$ cat src/rtl/dmem_arbiter.sv
// Data-memory arbiter: shares the single-port data memory between the MEM stage (P) and the loader (L).
// Build option DMEM_ARB_ROUND_ROBIN_EN replaces the starvation counter with round-robin arbitration.
module dmem_arbiter #(
    parameter int ADDR_W       = 10,
    parameter int DATA_W       = 32,
    parameter int STARVE_LIMIT = 8
) (
    input  logic              clk,
    input  logic              rst,
    input  logic              p_req,
    input  logic              p_we,
    input  logic [ADDR_W-1:0] p_addr,
    input  logic [DATA_W-1:0] p_wdata,
    output logic              p_stall,
    output logic              p_rvalid,
    output logic [DATA_W-1:0] p_rdata,
    input  logic              l_req,
    input  logic              l_we,
    input  logic [ADDR_W-1:0] l_addr,
    input  logic [DATA_W-1:0] l_wdata,
    output logic              l_gnt,
    output logic              l_rvalid,
    output logic [DATA_W-1:0] l_rdata,
    output logic              mem_en,
    output logic              mem_we,
    output logic [ADDR_W-1:0] mem_addr,
    output logic [DATA_W-1:0] mem_wdata,
    input  logic [DATA_W-1:0] mem_rdata
);

    logic              grant_p;
    logic              grant_l;
    logic              any_grant;
    logic              win_we;
    logic [ADDR_W-1:0] win_addr;
    logic [DATA_W-1:0] win_wdata;
    logic              cmd_own;
    logic              tag_v;
    logic              tag_own;

`ifdef DMEM_ARB_ROUND_ROBIN_EN

    logic last_owner;

    // Contended cycles go to whichever port did not win last time.
    always_comb begin
        grant_l = l_req & (~p_req | ~last_owner);
        grant_p = p_req & ~grant_l;
    end

    // Remember the owner of every grant (0 = P, 1 = L).
    always_ff @(posedge clk or negedge rst) begin
        if (!rst) begin
            last_owner <= 1'b0;
        end else if (grant_p | grant_l) begin
            last_owner <= grant_l;
        end
    end

`else

    localparam logic [7:0] STARVE_MAX = 8'(STARVE_LIMIT);

    logic [7:0] starve_cnt;
    logic       force_l;

    // P wins by default; L is pushed through once it has waited long enough.
    always_comb begin
        force_l = (starve_cnt == STARVE_MAX) & l_req;
        grant_l = force_l | (l_req & ~p_req);
        grant_p = p_req & ~grant_l;
    end

    // Count consecutive denied L cycles, saturating at the limit.
    always_ff @(posedge clk or negedge rst) begin
        if (!rst) begin
            starve_cnt <= 8'd0;
        end else if (!l_req || grant_l) begin
            starve_cnt <= 8'd0;
        end else if (starve_cnt != STARVE_MAX) begin
            starve_cnt <= starve_cnt + 8'd1;
        end
    end

`endif

    // Select the winning requester's command fields.
    always_comb begin
        any_grant = grant_p | grant_l;
        win_we    = 1'b0;
        win_addr  = p_addr;
        win_wdata = p_wdata;
        unique case (1'b1)
            grant_l: begin
                win_we    = l_we;
                win_addr  = l_addr;
                win_wdata = l_wdata;
            end
            grant_p: begin
                win_we    = p_we;
                win_addr  = p_addr;
                win_wdata = p_wdata;
            end
            default: begin
                win_we    = 1'b0;
            end
        endcase
    end

    // Register the granted command; address and data hold when idle.
    always_ff @(posedge clk or negedge rst) begin
        if (!rst) begin
            mem_en    <= 1'b0;
            mem_we    <= 1'b0;
            mem_addr  <= '0;
            mem_wdata <= '0;
            cmd_own   <= 1'b0;
        end else if (any_grant) begin
            mem_en    <= 1'b1;
            mem_we    <= win_we;
            mem_addr  <= win_addr;
            mem_wdata <= win_wdata;
            cmd_own   <= grant_l;
        end else begin
            mem_en    <= 1'b0;
            mem_we    <= 1'b0;
        end
    end

    // Track the owner of the read whose data the memory returns next cycle.
    always_ff @(posedge clk or negedge rst) begin
        if (!rst) begin
            tag_v   <= 1'b0;
            tag_own <= 1'b0;
        end else begin
            tag_v   <= mem_en & ~mem_we;
            tag_own <= cmd_own;
        end
    end

    assign l_gnt    = grant_l;
    assign p_stall  = p_req & ~grant_p;
    assign p_rvalid = tag_v & ~tag_own;
    assign l_rvalid = tag_v & tag_own;
    assign p_rdata  = mem_rdata;
    assign l_rdata  = mem_rdata;

endmodule

$ cat config.mk
export PLATFORM = ihp-sg13g2
export DESIGN_NAME = dmem_arbiter
export DESIGN_NICKNAME = d
export VERILOG_FILES = /design/src/rtl/dmem_arbiter.sv
export SDC_FILE = /design/constraint.sdc
export NUM_CORES = 1
export LEC_CHECK = 0
export BUFFER_PORTS_ARGS = -buffer_cell sg13g2_buf_1
export CAP_MARGIN = 20
export CELL_PAD_IN_SITES_DETAIL_PLACEMENT = 1
export CELL_PAD_IN_SITES_GLOBAL_PLACEMENT = 2
export CORE_ASPECT_RATIO = 0.6
export CORE_MARGIN = 35
export CORE_UTILIZATION = 25
export CTS_BUF_LIST = sg13g2_buf_4 sg13g2_buf_8 sg13g2_buf_16
export CTS_CLUSTER_SIZE = 7
export DETAILED_ROUTE_END_ITERATION = 16
export HOLD_SLACK_MARGIN = 0.05
export MAX_ROUTING_LAYER = Metal4
export PLACE_DENSITY = 0.91
export RECOVER_POWER = 100
export SYNTH_ARGS = -nofsm -noshare
export SYNTH_HDL_FRONTEND = slang
export SYNTH_SLANG_ARGS = --single-unit
$ cat constraint.sdc
create_clock -name clk -period 1.5 [get_ports clk]
set_input_delay 0.3 -clock clk [delete_from_list [all_inputs] [get_ports clk]]
set_output_delay 0.3 -clock clk [all_outputs]
set_load 0.02 [all_outputs]
==> out/metrics.cfg, run 1 <==
[status]
status = completed

[global_routing]
antenna_found_initial = 0
grt_pass1_wl_mm = 27.4
grt_pass1_vias = 3441
track_usage = 0.0692
grt_max_degree = 9
grt_overflow_total = 0

[synthesis]
ys_seq_elements = 55
synth_compound_area_frac = 0.180
syn_inst = 394
synthSimpleGateAreaFrac = 0.162
synth_comb_area_leader = compound AO/OA/AOI/OAI gates
syn_nets = 516
yosysUniqueCellTypes = 18
yosys_warnings = 1
synthXorXnorAreaFrac = 0.0178
syn_avg_cell_area_um2 = 14.5
netlist_area_mm2 = 0.00572
muxShareOfSynthArea = 0
ys_seq_area_frac = 0.471

[worst_hold_path]
min_path_type = flop to flop
holdPathEnd = tag_own
min_from = cmd_own
hold-path-cell-count = 0

[clock_tree]
h-tree-depth = 3
cts.sink_count = 55
cts_root_buf = buf_8
cts.repair.resized = 0
cts_setup_buffers = 0
clockBufferDepth = 2
hold_buffers = 0
cts_tree = done
path_clk_slew_ps = 30
numCtsBuffers = 9
clock_latency_ps = 180

[critical_path]
reg2reg_to = mem_wdata[31]
ff2ff_path_depth = 7
rrSetupSlack_ps = 130
setup.worst_path.class = flop to output port
start_kind = flop
r2r-start = starve_cnt[0]
cp_data_required_time_ps = 1200
crit_path_end_kind = output port
cp_data_arrival_time_ps = 1090
cp_max_fo = 7

[timing]
fin_skew_ps = 2.90
drv_fanout = 0
rsz0062_at_grt = false
final-setup-viol-count = 0
min_period_ps = 1390
worst_slew_pin_slew_ps = 307
min_period_over_period = 0.930
timing_hold_violations_final = 0
fmax_mhz = 717
relSlewSlack = 0.878
finalSetupTns_ps = 0
slew_violations = 0
holdWs_ps = 210

[final_layout]
num-fill-cells = 1662
seqCellArea_mm2 = 0.00269
syn_to_final_growth_pct = 16.3
nets = 626
num_antenna_cells = 0
multiInputGateArea_mm2 = 0.00206
fin_util = 0.301
drive_gt1_frac = 0.0358

[floorplan]
core_area_mm2 = 0.0221
die_w_um = 265
initial_core_util = 0.259
die_h_um = 187
io_pins = 234
rows = 30
n_tap_cell = 0
die_area_mm2 = 0.0496

[power]
p_per_area_mw_per_mm2 = 506
p_int_mw = 2.68
switching_share = 0.203
p_switching_mw = 0.683
p_total_mw = 3.36
peakVddDrop_mv = 7.80
seqPwrFrac = 0.627
clkPwrFrac = 0.244
cellLeakagePower_nw = 945
combPwrFrac = 0.129

[place]
routabilityCongestion = 0.733
port_buffers = 137
post-dp-hpwl_mm = 16.3

[routing]
initialDrtViolationCount = 154
ant_nets = 0
postRouteWirelength_mm = 18.8
route.detailed.drc = 0
vias = 3014
wl_per_cell_um = 37.5
first_pass_iters = 4
via_per_inst = 5.99

[flow_run]
cap_violations = 0

==> power groups by stage <==
stage	registers [mW]	logic, mW	clock network, mW
floorplan	2.18	0.241	0
CTS	2.11	0.447	0.851
global route	2.12	0.481	0.900
finish	2.11	0.433	0.822
global placement	2.12	0.428	0
detailed placement	2.13	0.445	0
==> critical path, stage by stage, from the launching register on <==
cell and delay, ps:
dfrbpq_1 230, nor4_2 180, nand4_1 160, buf_2 150, nor2_1 70, buf_1 130
==> layer usage <==
metal   vias to the layer above  wire (um)  GRT usage
Metal4                        0        366   0.000176
Metal3                       55       8950     0.0867
Metal5                        -          0          -
Metal1                     1515          -          -
Metal2                     1444       9530      0.116
==> registers in the layout (all words and copies together), names as in the netlist <==
register and flops:
mem_wdata 32, mem_addr 10, starve_cnt 8, cmd_own 1, mem_en 1, mem_we 1, tag_own 1, tag_v 1
==> Yosys cell counts <==
master / count / share of area
a21o_1: 1 / 0.0022
a21oi_1: 45 / 0.071
a221oi_1: 42 / 0.11
and2_1: 44 / 0.070
and4_1: 1 / 0.0025
buf_1: 82 / 0.10
buf_4: 2 / 0.0051
buf_8: 4 / 0.017
dfrbpq_1: 55 / 0.47
inv_1: 45 / 0.043
nand2_1: 4 / 0.0051
nand3_1: 4 / 0.0063
nand4_1: 2 / 0.0038
nor2_1: 52 / 0.066
nor2b_1: 3 / 0.0048
nor4_2: 1 / 0.0038
xnor2_1: 2 / 0.0051
xor2_1: 5 / 0.013
==> through the flow <==
stage,area [um^2],instances,setup WS [ps]
after CTS,6670,503,36.4
after global routing,6650,503,6.31
final,6650,503,105
after floorplan,5720,394,264
after detailed placement,6450,493,102
after global placement,6450,493,214
==> cells by family after synthesis <==
group,Yosys count
AOI/OAI and AO/OA,88
xor gates and xnor gates,7
buffers and inverters,133
DFF,55
and+or+nand+nor,111
==> cells in the final DEF (no fill, tap or decap) <==
cell / instances
nand3_1: 4
xor2_1: 5
xnor2_1: 2
nor2b_1: 3
inv_1: 46
buf_2: 2
buf_8: 12
dfrbpq_1: 55
a21o_1: 1
buf_1: 179
a221oi_1: 42
a21oi_1: 45
buf_4: 3
and2_1: 44
and4_1: 1
nand2_1: 4
nand4_1: 2
nor2_1: 52
nor4_2: 1
==> worst max path at each step <==
| stage | slack (ps) | to | depth (start not counted) | from |
|---|---|---|---|---|
| global placement | 210 | mem_addr[0] | 6 | starve_cnt[0] |
| global route | 6 | p_stall | 5 | starve_cnt[0] |
| finish | 110 | p_stall | 5 | starve_cnt[0] |
| floorplan | 260 | p_stall | 5 | l_req |
| detailed placement | 100 | mem_wdata[25] | 7 | starve_cnt[0] |
| CTS | 40 | p_stall | 5 | starve_cnt[0] |
==> layout make-up <==
cell class / count / area share
inverters: 45 / 0.0368
flip-flops and latches: 55 / 0.405
clock inverters: 1 / 0.000819
repair buffers: 187 / 0.215
clock buffers: 9 / 0.0319
multi-input cells: 206 / 0.310
No activity file was read; power rests on OpenSTA's default activity.
==> run 2, diff against run 1 <==
--- a/config.mk
+++ b/config.mk
@@ -15,6 +15,7 @@
 export CTS_BUF_LIST = sg13g2_buf_4 sg13g2_buf_8 sg13g2_buf_16
 export CTS_CLUSTER_SIZE = 7
 export DETAILED_ROUTE_END_ITERATION = 16
+export GPL_TIMING_DRIVEN = 0
 export HOLD_SLACK_MARGIN = 0.05
 export MAX_ROUTING_LAYER = Metal4
 export PLACE_DENSITY = 0.91
==> out/metrics.cfg, run 2 (synthesized netlist as in run 1, its figures left out) <==
[routing]
wl_per_cell_um = 38.4  ; was 37.5 um
ant_nets = 0  ; unchanged
via_per_inst = 5.35  ; was 5.99
first_pass_iters = 4  ; unchanged
postRouteWirelength_mm = 24.5  ; was 18.8 mm
route.detailed.drc = 0  ; unchanged
initialDrtViolationCount = 163  ; was 154
vias = 3411  ; was 3014

[critical_path]
startpoint = l_req  ; was starve_cnt[0]
crit_path_end_kind = output port  ; unchanged
cp_data_required_time_ps = 1200  ; about the same
setup.worst_path.class = input pin to output port  ; was flop to output port
reg2reg_to = mem_addr[9]  ; was mem_wdata[31]
cp_data_arrival_time_ps = 1130  ; was 1090 ps
r2r-start = starve_cnt[0]  ; unchanged
cp_max_fo = 8  ; was 7
crit_end = l_gnt  ; was p_stall
rrSetupSlack_ps = 130  ; about the same
start_kind = input pin  ; was flop
ff2ff_path_depth = 8  ; was 7

[flow_run]
cap_violations = 0  ; unchanged

[floorplan]
rows = 30  ; unchanged
die_w_um = 265  ; unchanged
die_area_mm2 = 0.0496  ; unchanged
n_tap_cell = 0  ; unchanged
io_pins = 234  ; unchanged
core_area_mm2 = 0.0221  ; unchanged
initial_core_util = 0.259  ; unchanged
die_h_um = 187  ; unchanged

[clock_tree]
clockBufferDepth = 2  ; unchanged
clock_latency_ps = 180  ; about the same
cts_tree = done  ; unchanged
hold_buffers = 0  ; unchanged
path_clk_slew_ps = 30  ; about the same
cts_root_buf = buf_8  ; unchanged
numCtsBuffers = 9  ; unchanged
h-tree-depth = 3  ; unchanged
cts.sink_count = 55  ; unchanged

[timing]
final-setup-viol-count = 0  ; unchanged
slew_violations = 0  ; unchanged
fmax_mhz = 700  ; was 717 MHz
timing_hold_violations_final = 0  ; unchanged
min_period_over_period = 0.952  ; was 0.930
drv_fanout = 0  ; unchanged
worst_slew_pin_slew_ps = 256  ; was 307 ps
rsz0062_at_grt = false  ; unchanged
holdWs_ps = 213  ; was 210 ps
min_period_ps = 1430  ; was 1390 ps
relSlewSlack = 0.898  ; was 0.878
fin_skew_ps = 4.64  ; was 2.90 ps

[final_layout]
num-fill-cells = 1685  ; was 1662
seqCellArea_mm2 = 0.00270  ; was 0.00269 mm^2
fin_util = 0.348  ; was 0.301
final_common_cell = buf_1  ; unchanged
num_antenna_cells = 0  ; unchanged
syn_to_final_growth_pct = 34.7  ; was 16.3%
largest_reg_flops = 32  ; unchanged
drive_gt1_frac = 0.0455  ; was 0.0358
largest_registers = mem_wdata (32), mem_addr (10), starve_cnt (8)  ; unchanged
nets = 761  ; was 626
regMostFlops = mem_wdata  ; unchanged
multiInputGateArea_mm2 = 0.00206  ; about the same
finalNonFillerCells = 638  ; was 503
final_cell_mix = buf_1 (306), dfrbpq_1 (53), nor2_1 (51)  ; was buf_1 (179), dfrbpq_1 (55), nor2_1 (52)

[power]
cellLeakagePower_nw = 873  ; was 945 nW
peakVddDrop_mv = 4.93  ; was 7.80 mV
p_per_area_mw_per_mm2 = 456  ; was 506 mW/mm^2

[worst_hold_path]
min_path_type = flop to flop  ; unchanged
hold-path-cell-count = 0  ; unchanged

[place]
port_buffers = 200  ; was 137
routabilityCongestion = 0.737  ; was 0.733
dp.cells = 625  ; was 493
post-dp-hpwl_mm = 21.8  ; was 16.3 mm

[global_routing]
grt_pass1_vias = 3798  ; was 3441
antenna_found_initial = 0  ; unchanged
grt_max_degree = 9  ; unchanged
grt_pass1_wl_mm = 33.5  ; was 27.4 mm
grt_overflow_total = 0  ; unchanged
track_usage = 0.0875  ; was 0.0692

[status]
status = completed  ; unchanged

## run 2: cell types whose count changed in the layout (fill, tap and decap cells not counted)
cell / before / now
buf_1: 179 / 306
buf_2: 2 / 6
buf_8: 12 / 15
dfrbpq_1: 55 / 53
dfrbpq_2: 0 / 2
buf_4: 3 / 4
nor2_1: 52 / 51
nor2_2: 0 / 1
## run 2: cell type report
type                            instances  area share
Timing Repair Buffer                  234       0.228
Buffer                                 88      0.0933
Sequential cell                        55       0.350
Inverter                               45      0.0318
Multi-Input combinational cell        206       0.268
Clock inverter                          1    0.000707
Clock buffer                            9      0.0276
## run 2: how the worst min path moves through the flow
stage                       start      end
after global placement    cmd_own  tag_own
final                     cmd_own  tag_own
after floorplan           cmd_own  tag_own
after detailed placement  cmd_own  tag_own
after global routing      cmd_own  tag_own
after CTS                 cmd_own  tag_own
## run 2: stage by stage
stage               setup WS, ps  setup TNS (ps)  total power [mW]  area [um^2]
finish                      72.2               0              3.51         7700
global route                8.95               0              3.65         7700
CTS                         2.23               0              3.54         7660
detailed placement          -296           -7370              2.72         7390
global placement            -479          -24900              2.68         7170
floorplan                    264               0              2.42         5720
## run 2: layer usage
layer	vias to the layer above	GRT usage	routed length, um
Metal5	-	-	0
Metal4	0	0	159
Metal3	31	0.0966	9880
Metal2	1597	0.163	14500
Metal1	1783	-	-
## run 2: power by group
part,internal [mW],switching [mW],total (mW)
logic,0.221,0.365,0.586
clock network,0.445,0.374,0.819
registers,2.07,0.0367,2.10
## run 2: worst max-delay path: stages
cell and delay (ps):
buf_1 100, buf_8 110, inv_1 60, buf_4 130
buf_1 120, buf_4 140, a21oi_1 40, buf_2 120
## run 2: timing repair
item                                    4_1_cts  5_1_grt
setup buffers                                 2        1
pin swaps                                     2        2
resized for setup                            11       10
endpoints found under the setup margin       15        9
==> run 3, diff against run 2 <==
==> constraint.sdc (replaced) <==
create_clock -name clk -period 1.5 [get_ports clk]
set_input_delay 0.45 -clock clk [delete_from_list [all_inputs] [get_ports clk]]
set_output_delay 0.45 -clock clk [all_outputs]
set_load 0.02 [all_outputs]
==> out/metrics.cfg, run 3 (synthesized netlist as in run 1, its figures left out) <==
[timing]
rsz0062_at_grt = true  ; was false
relSlewSlack = 0.892  ; was 0.898
min_period_ps = 1470  ; was 1430 ps
timing_hold_violations_final = 0  ; unchanged
slew_violations = 0  ; unchanged
holdWs_ps = 203  ; was 213 ps
drv_fanout = 0  ; unchanged
min_period_over_period = 0.983  ; was 0.952
final-setup-viol-count = 0  ; unchanged
fmax_mhz = 678  ; was 700 MHz
worst_slew_pin_slew_ps = 270  ; was 256 ps
fin_skew_ps = 3.93  ; was 4.64 ps

[floorplan]
rows = 30  ; unchanged
io_pins = 234  ; unchanged
die_h_um = 187  ; unchanged
n_tap_cell = 0  ; unchanged
initial_core_util = 0.259  ; unchanged
die_area_mm2 = 0.0496  ; unchanged
core_area_mm2 = 0.0221  ; unchanged
die_w_um = 265  ; unchanged

[routing]
wl_metal4_um = 170  ; was 159 um
initialDrtViolationCount = 131  ; was 163
route.detailed.drc = 0  ; unchanged
postRouteWirelength_mm = 24.4  ; was 24.5 mm
first_pass_iters = 4  ; unchanged
wl_per_cell_um = 37.8  ; was 38.4 um
vias = 3457  ; was 3411
via_per_inst = 5.36  ; was 5.35
wl_metal3_mm = 9.29  ; was 9.88 mm
ant_nets = 0  ; unchanged
routedLengthmetal2_mm = 14.9  ; was 14.5 mm

[global_routing]
grt_pass1_wl_mm = 33.4  ; was 33.5 mm
use_metal4 = 0  ; unchanged
use_metal2 = 0.171  ; was 0.163
grtUsagemetal3 = 0.0897  ; was 0.0966
grt_max_degree = 9  ; unchanged
track_usage = 0.0871  ; was 0.0875
antenna_found_initial = 0  ; unchanged
grt_pass1_vias = 3776  ; was 3798
grt-busiest-layer = Metal2  ; unchanged
grt_overflow_total = 0  ; unchanged

[clock_tree]
clock_latency_ps = 180  ; about the same
path_clk_slew_ps = 30  ; about the same
clockBufferDepth = 2  ; unchanged
hold_buffers = 0  ; unchanged
cts_root_buf = buf_8  ; unchanged
cts_tree = done  ; unchanged
h-tree-depth = 3  ; unchanged
cts.sink_count = 55  ; unchanged
numCtsBuffers = 9  ; unchanged

[status]
status = completed  ; unchanged

[place]
routabilityCongestion = 0.726  ; was 0.737
post-dp-hpwl_mm = 21.5  ; was 21.8 mm
port_buffers = 200  ; unchanged

[critical_path]
ff2ff_path_depth = 9  ; was 8
r2r-start = starve_cnt[7]  ; was starve_cnt[0]
crit_path_end_kind = output port  ; unchanged
setup.worst_path.class = flop to output port  ; was input pin to output port
cp_max_fo = 3  ; was 8
start_kind = flop  ; was input pin
rrSetupSlack_ps = 70  ; was 130 ps
reg2reg_to = mem_addr[1]  ; was mem_addr[9]
cp_data_required_time_ps = 1050  ; was 1200 ps
cp_data_arrival_time_ps = 1020  ; was 1130 ps

[final_layout]
final_cell_mix = buf_1 (310), nor2_1 (51), dfrbpq_1 (51)  ; was buf_1 (306), dfrbpq_1 (53), nor2_1 (51)
num_antenna_cells = 0  ; unchanged
regMostFlops = mem_wdata  ; unchanged
seqCellArea_mm2 = 0.00270  ; about the same
final_common_cell = buf_1  ; unchanged
largest_registers = mem_wdata (32), mem_addr (10), starve_cnt (8)  ; unchanged
nets = 768  ; was 761
multiInputGateArea_mm2 = 0.00206  ; unchanged
syn_to_final_growth_pct = 37.6  ; was 34.7%
num-fill-cells = 1692  ; was 1685
drive_gt1_frac = 0.0543  ; was 0.0455
largest_reg_flops = 32  ; unchanged

[power]
cellLeakagePower_nw = 863  ; was 873 nW
p_total_mw = 3.53  ; was 3.51 mW
p_per_area_mw_per_mm2 = 448  ; was 456 mW/mm^2
peakVddDrop_mv = 8.78  ; was 4.93 mV

[flow_run]
cap_violations = 0  ; unchanged

[worst_hold_path]
min_path_type = flop to flop  ; unchanged
min_from = cmd_own  ; unchanged
hold-path-cell-count = 0  ; unchanged
holdPathEnd = tag_own  ; unchanged

## run 3: cell types whose count changed in the layout (fill, tap and decap cells not counted), sizes merged
cell  delta
buf      +7
## run 3: final cells by class
type	instances	area share
Buffer	88	0.0994
Clock buffer	9	0.0270
Clock inverter	1	0.000692
Inverter	45	0.0318
Multi-Input combinational cell	206	0.262
Sequential cell	55	0.343
Timing Repair Buffer	241	0.235
## run 3: power by group
part,switching [mW],internal [mW],total (mW)
clock network,0.377,0.445,0.823
logic,0.363,0.235,0.599
registers,0.0378,2.07,2.11
## run 3: worst max-delay path, cell delays in order (launching register included)
cell and delay (ps):
dfrbpq_2 190, nor4_2 170, nand4_1 150, buf_4 110, buf_8 80, nor2_2 70
buf_8 90
## run 3: stage by stage
step	cell area, um^2	setup slack (ps)	instances	TNS (ps)	util
after floorplan	5720	13.0	394	0	-
after global placement	7170	-629	594	-33020	0.325
after detailed placement	7390	-466	624	-12570	0.334
after CTS	7830	-43.2	641	-43.2	0.355
after global routing	7870	-51.6	645	-112	0.356
final	7870	25.6	645	0	0.356
## run 3: per-layer routing
metal | share of wire | vias up
Metal1 | - | 1807
Metal2 | 0.61 | 1607
Metal3 | 0.38 | 43
Metal4 | 0.0070 | 0
Metal5 | 0 | -
## run 3: repair_timing
action | 4_1_cts | 5_1_grt
pin swaps | 3 | 7
setup buffers | 7 | 5
endpoints found under the setup margin | 36 | 33
gates resized for setup | 28 | 10
## run 3: how the worst max path moves through the flow
stage	from	to	slack, ps	cells after the start
2_1_floorplan	l_req	l_gnt	10	4
5_1_grt	starve_cnt[7]	p_stall	-50	6
4_1_cts	l_req	p_stall	-40	8
6_report	starve_cnt[7]	p_stall	30	6
3_3_place_gp	rst	mem_wdata[0]	-630	1
3_5_place_dp	l_req	p_stall	-470	8
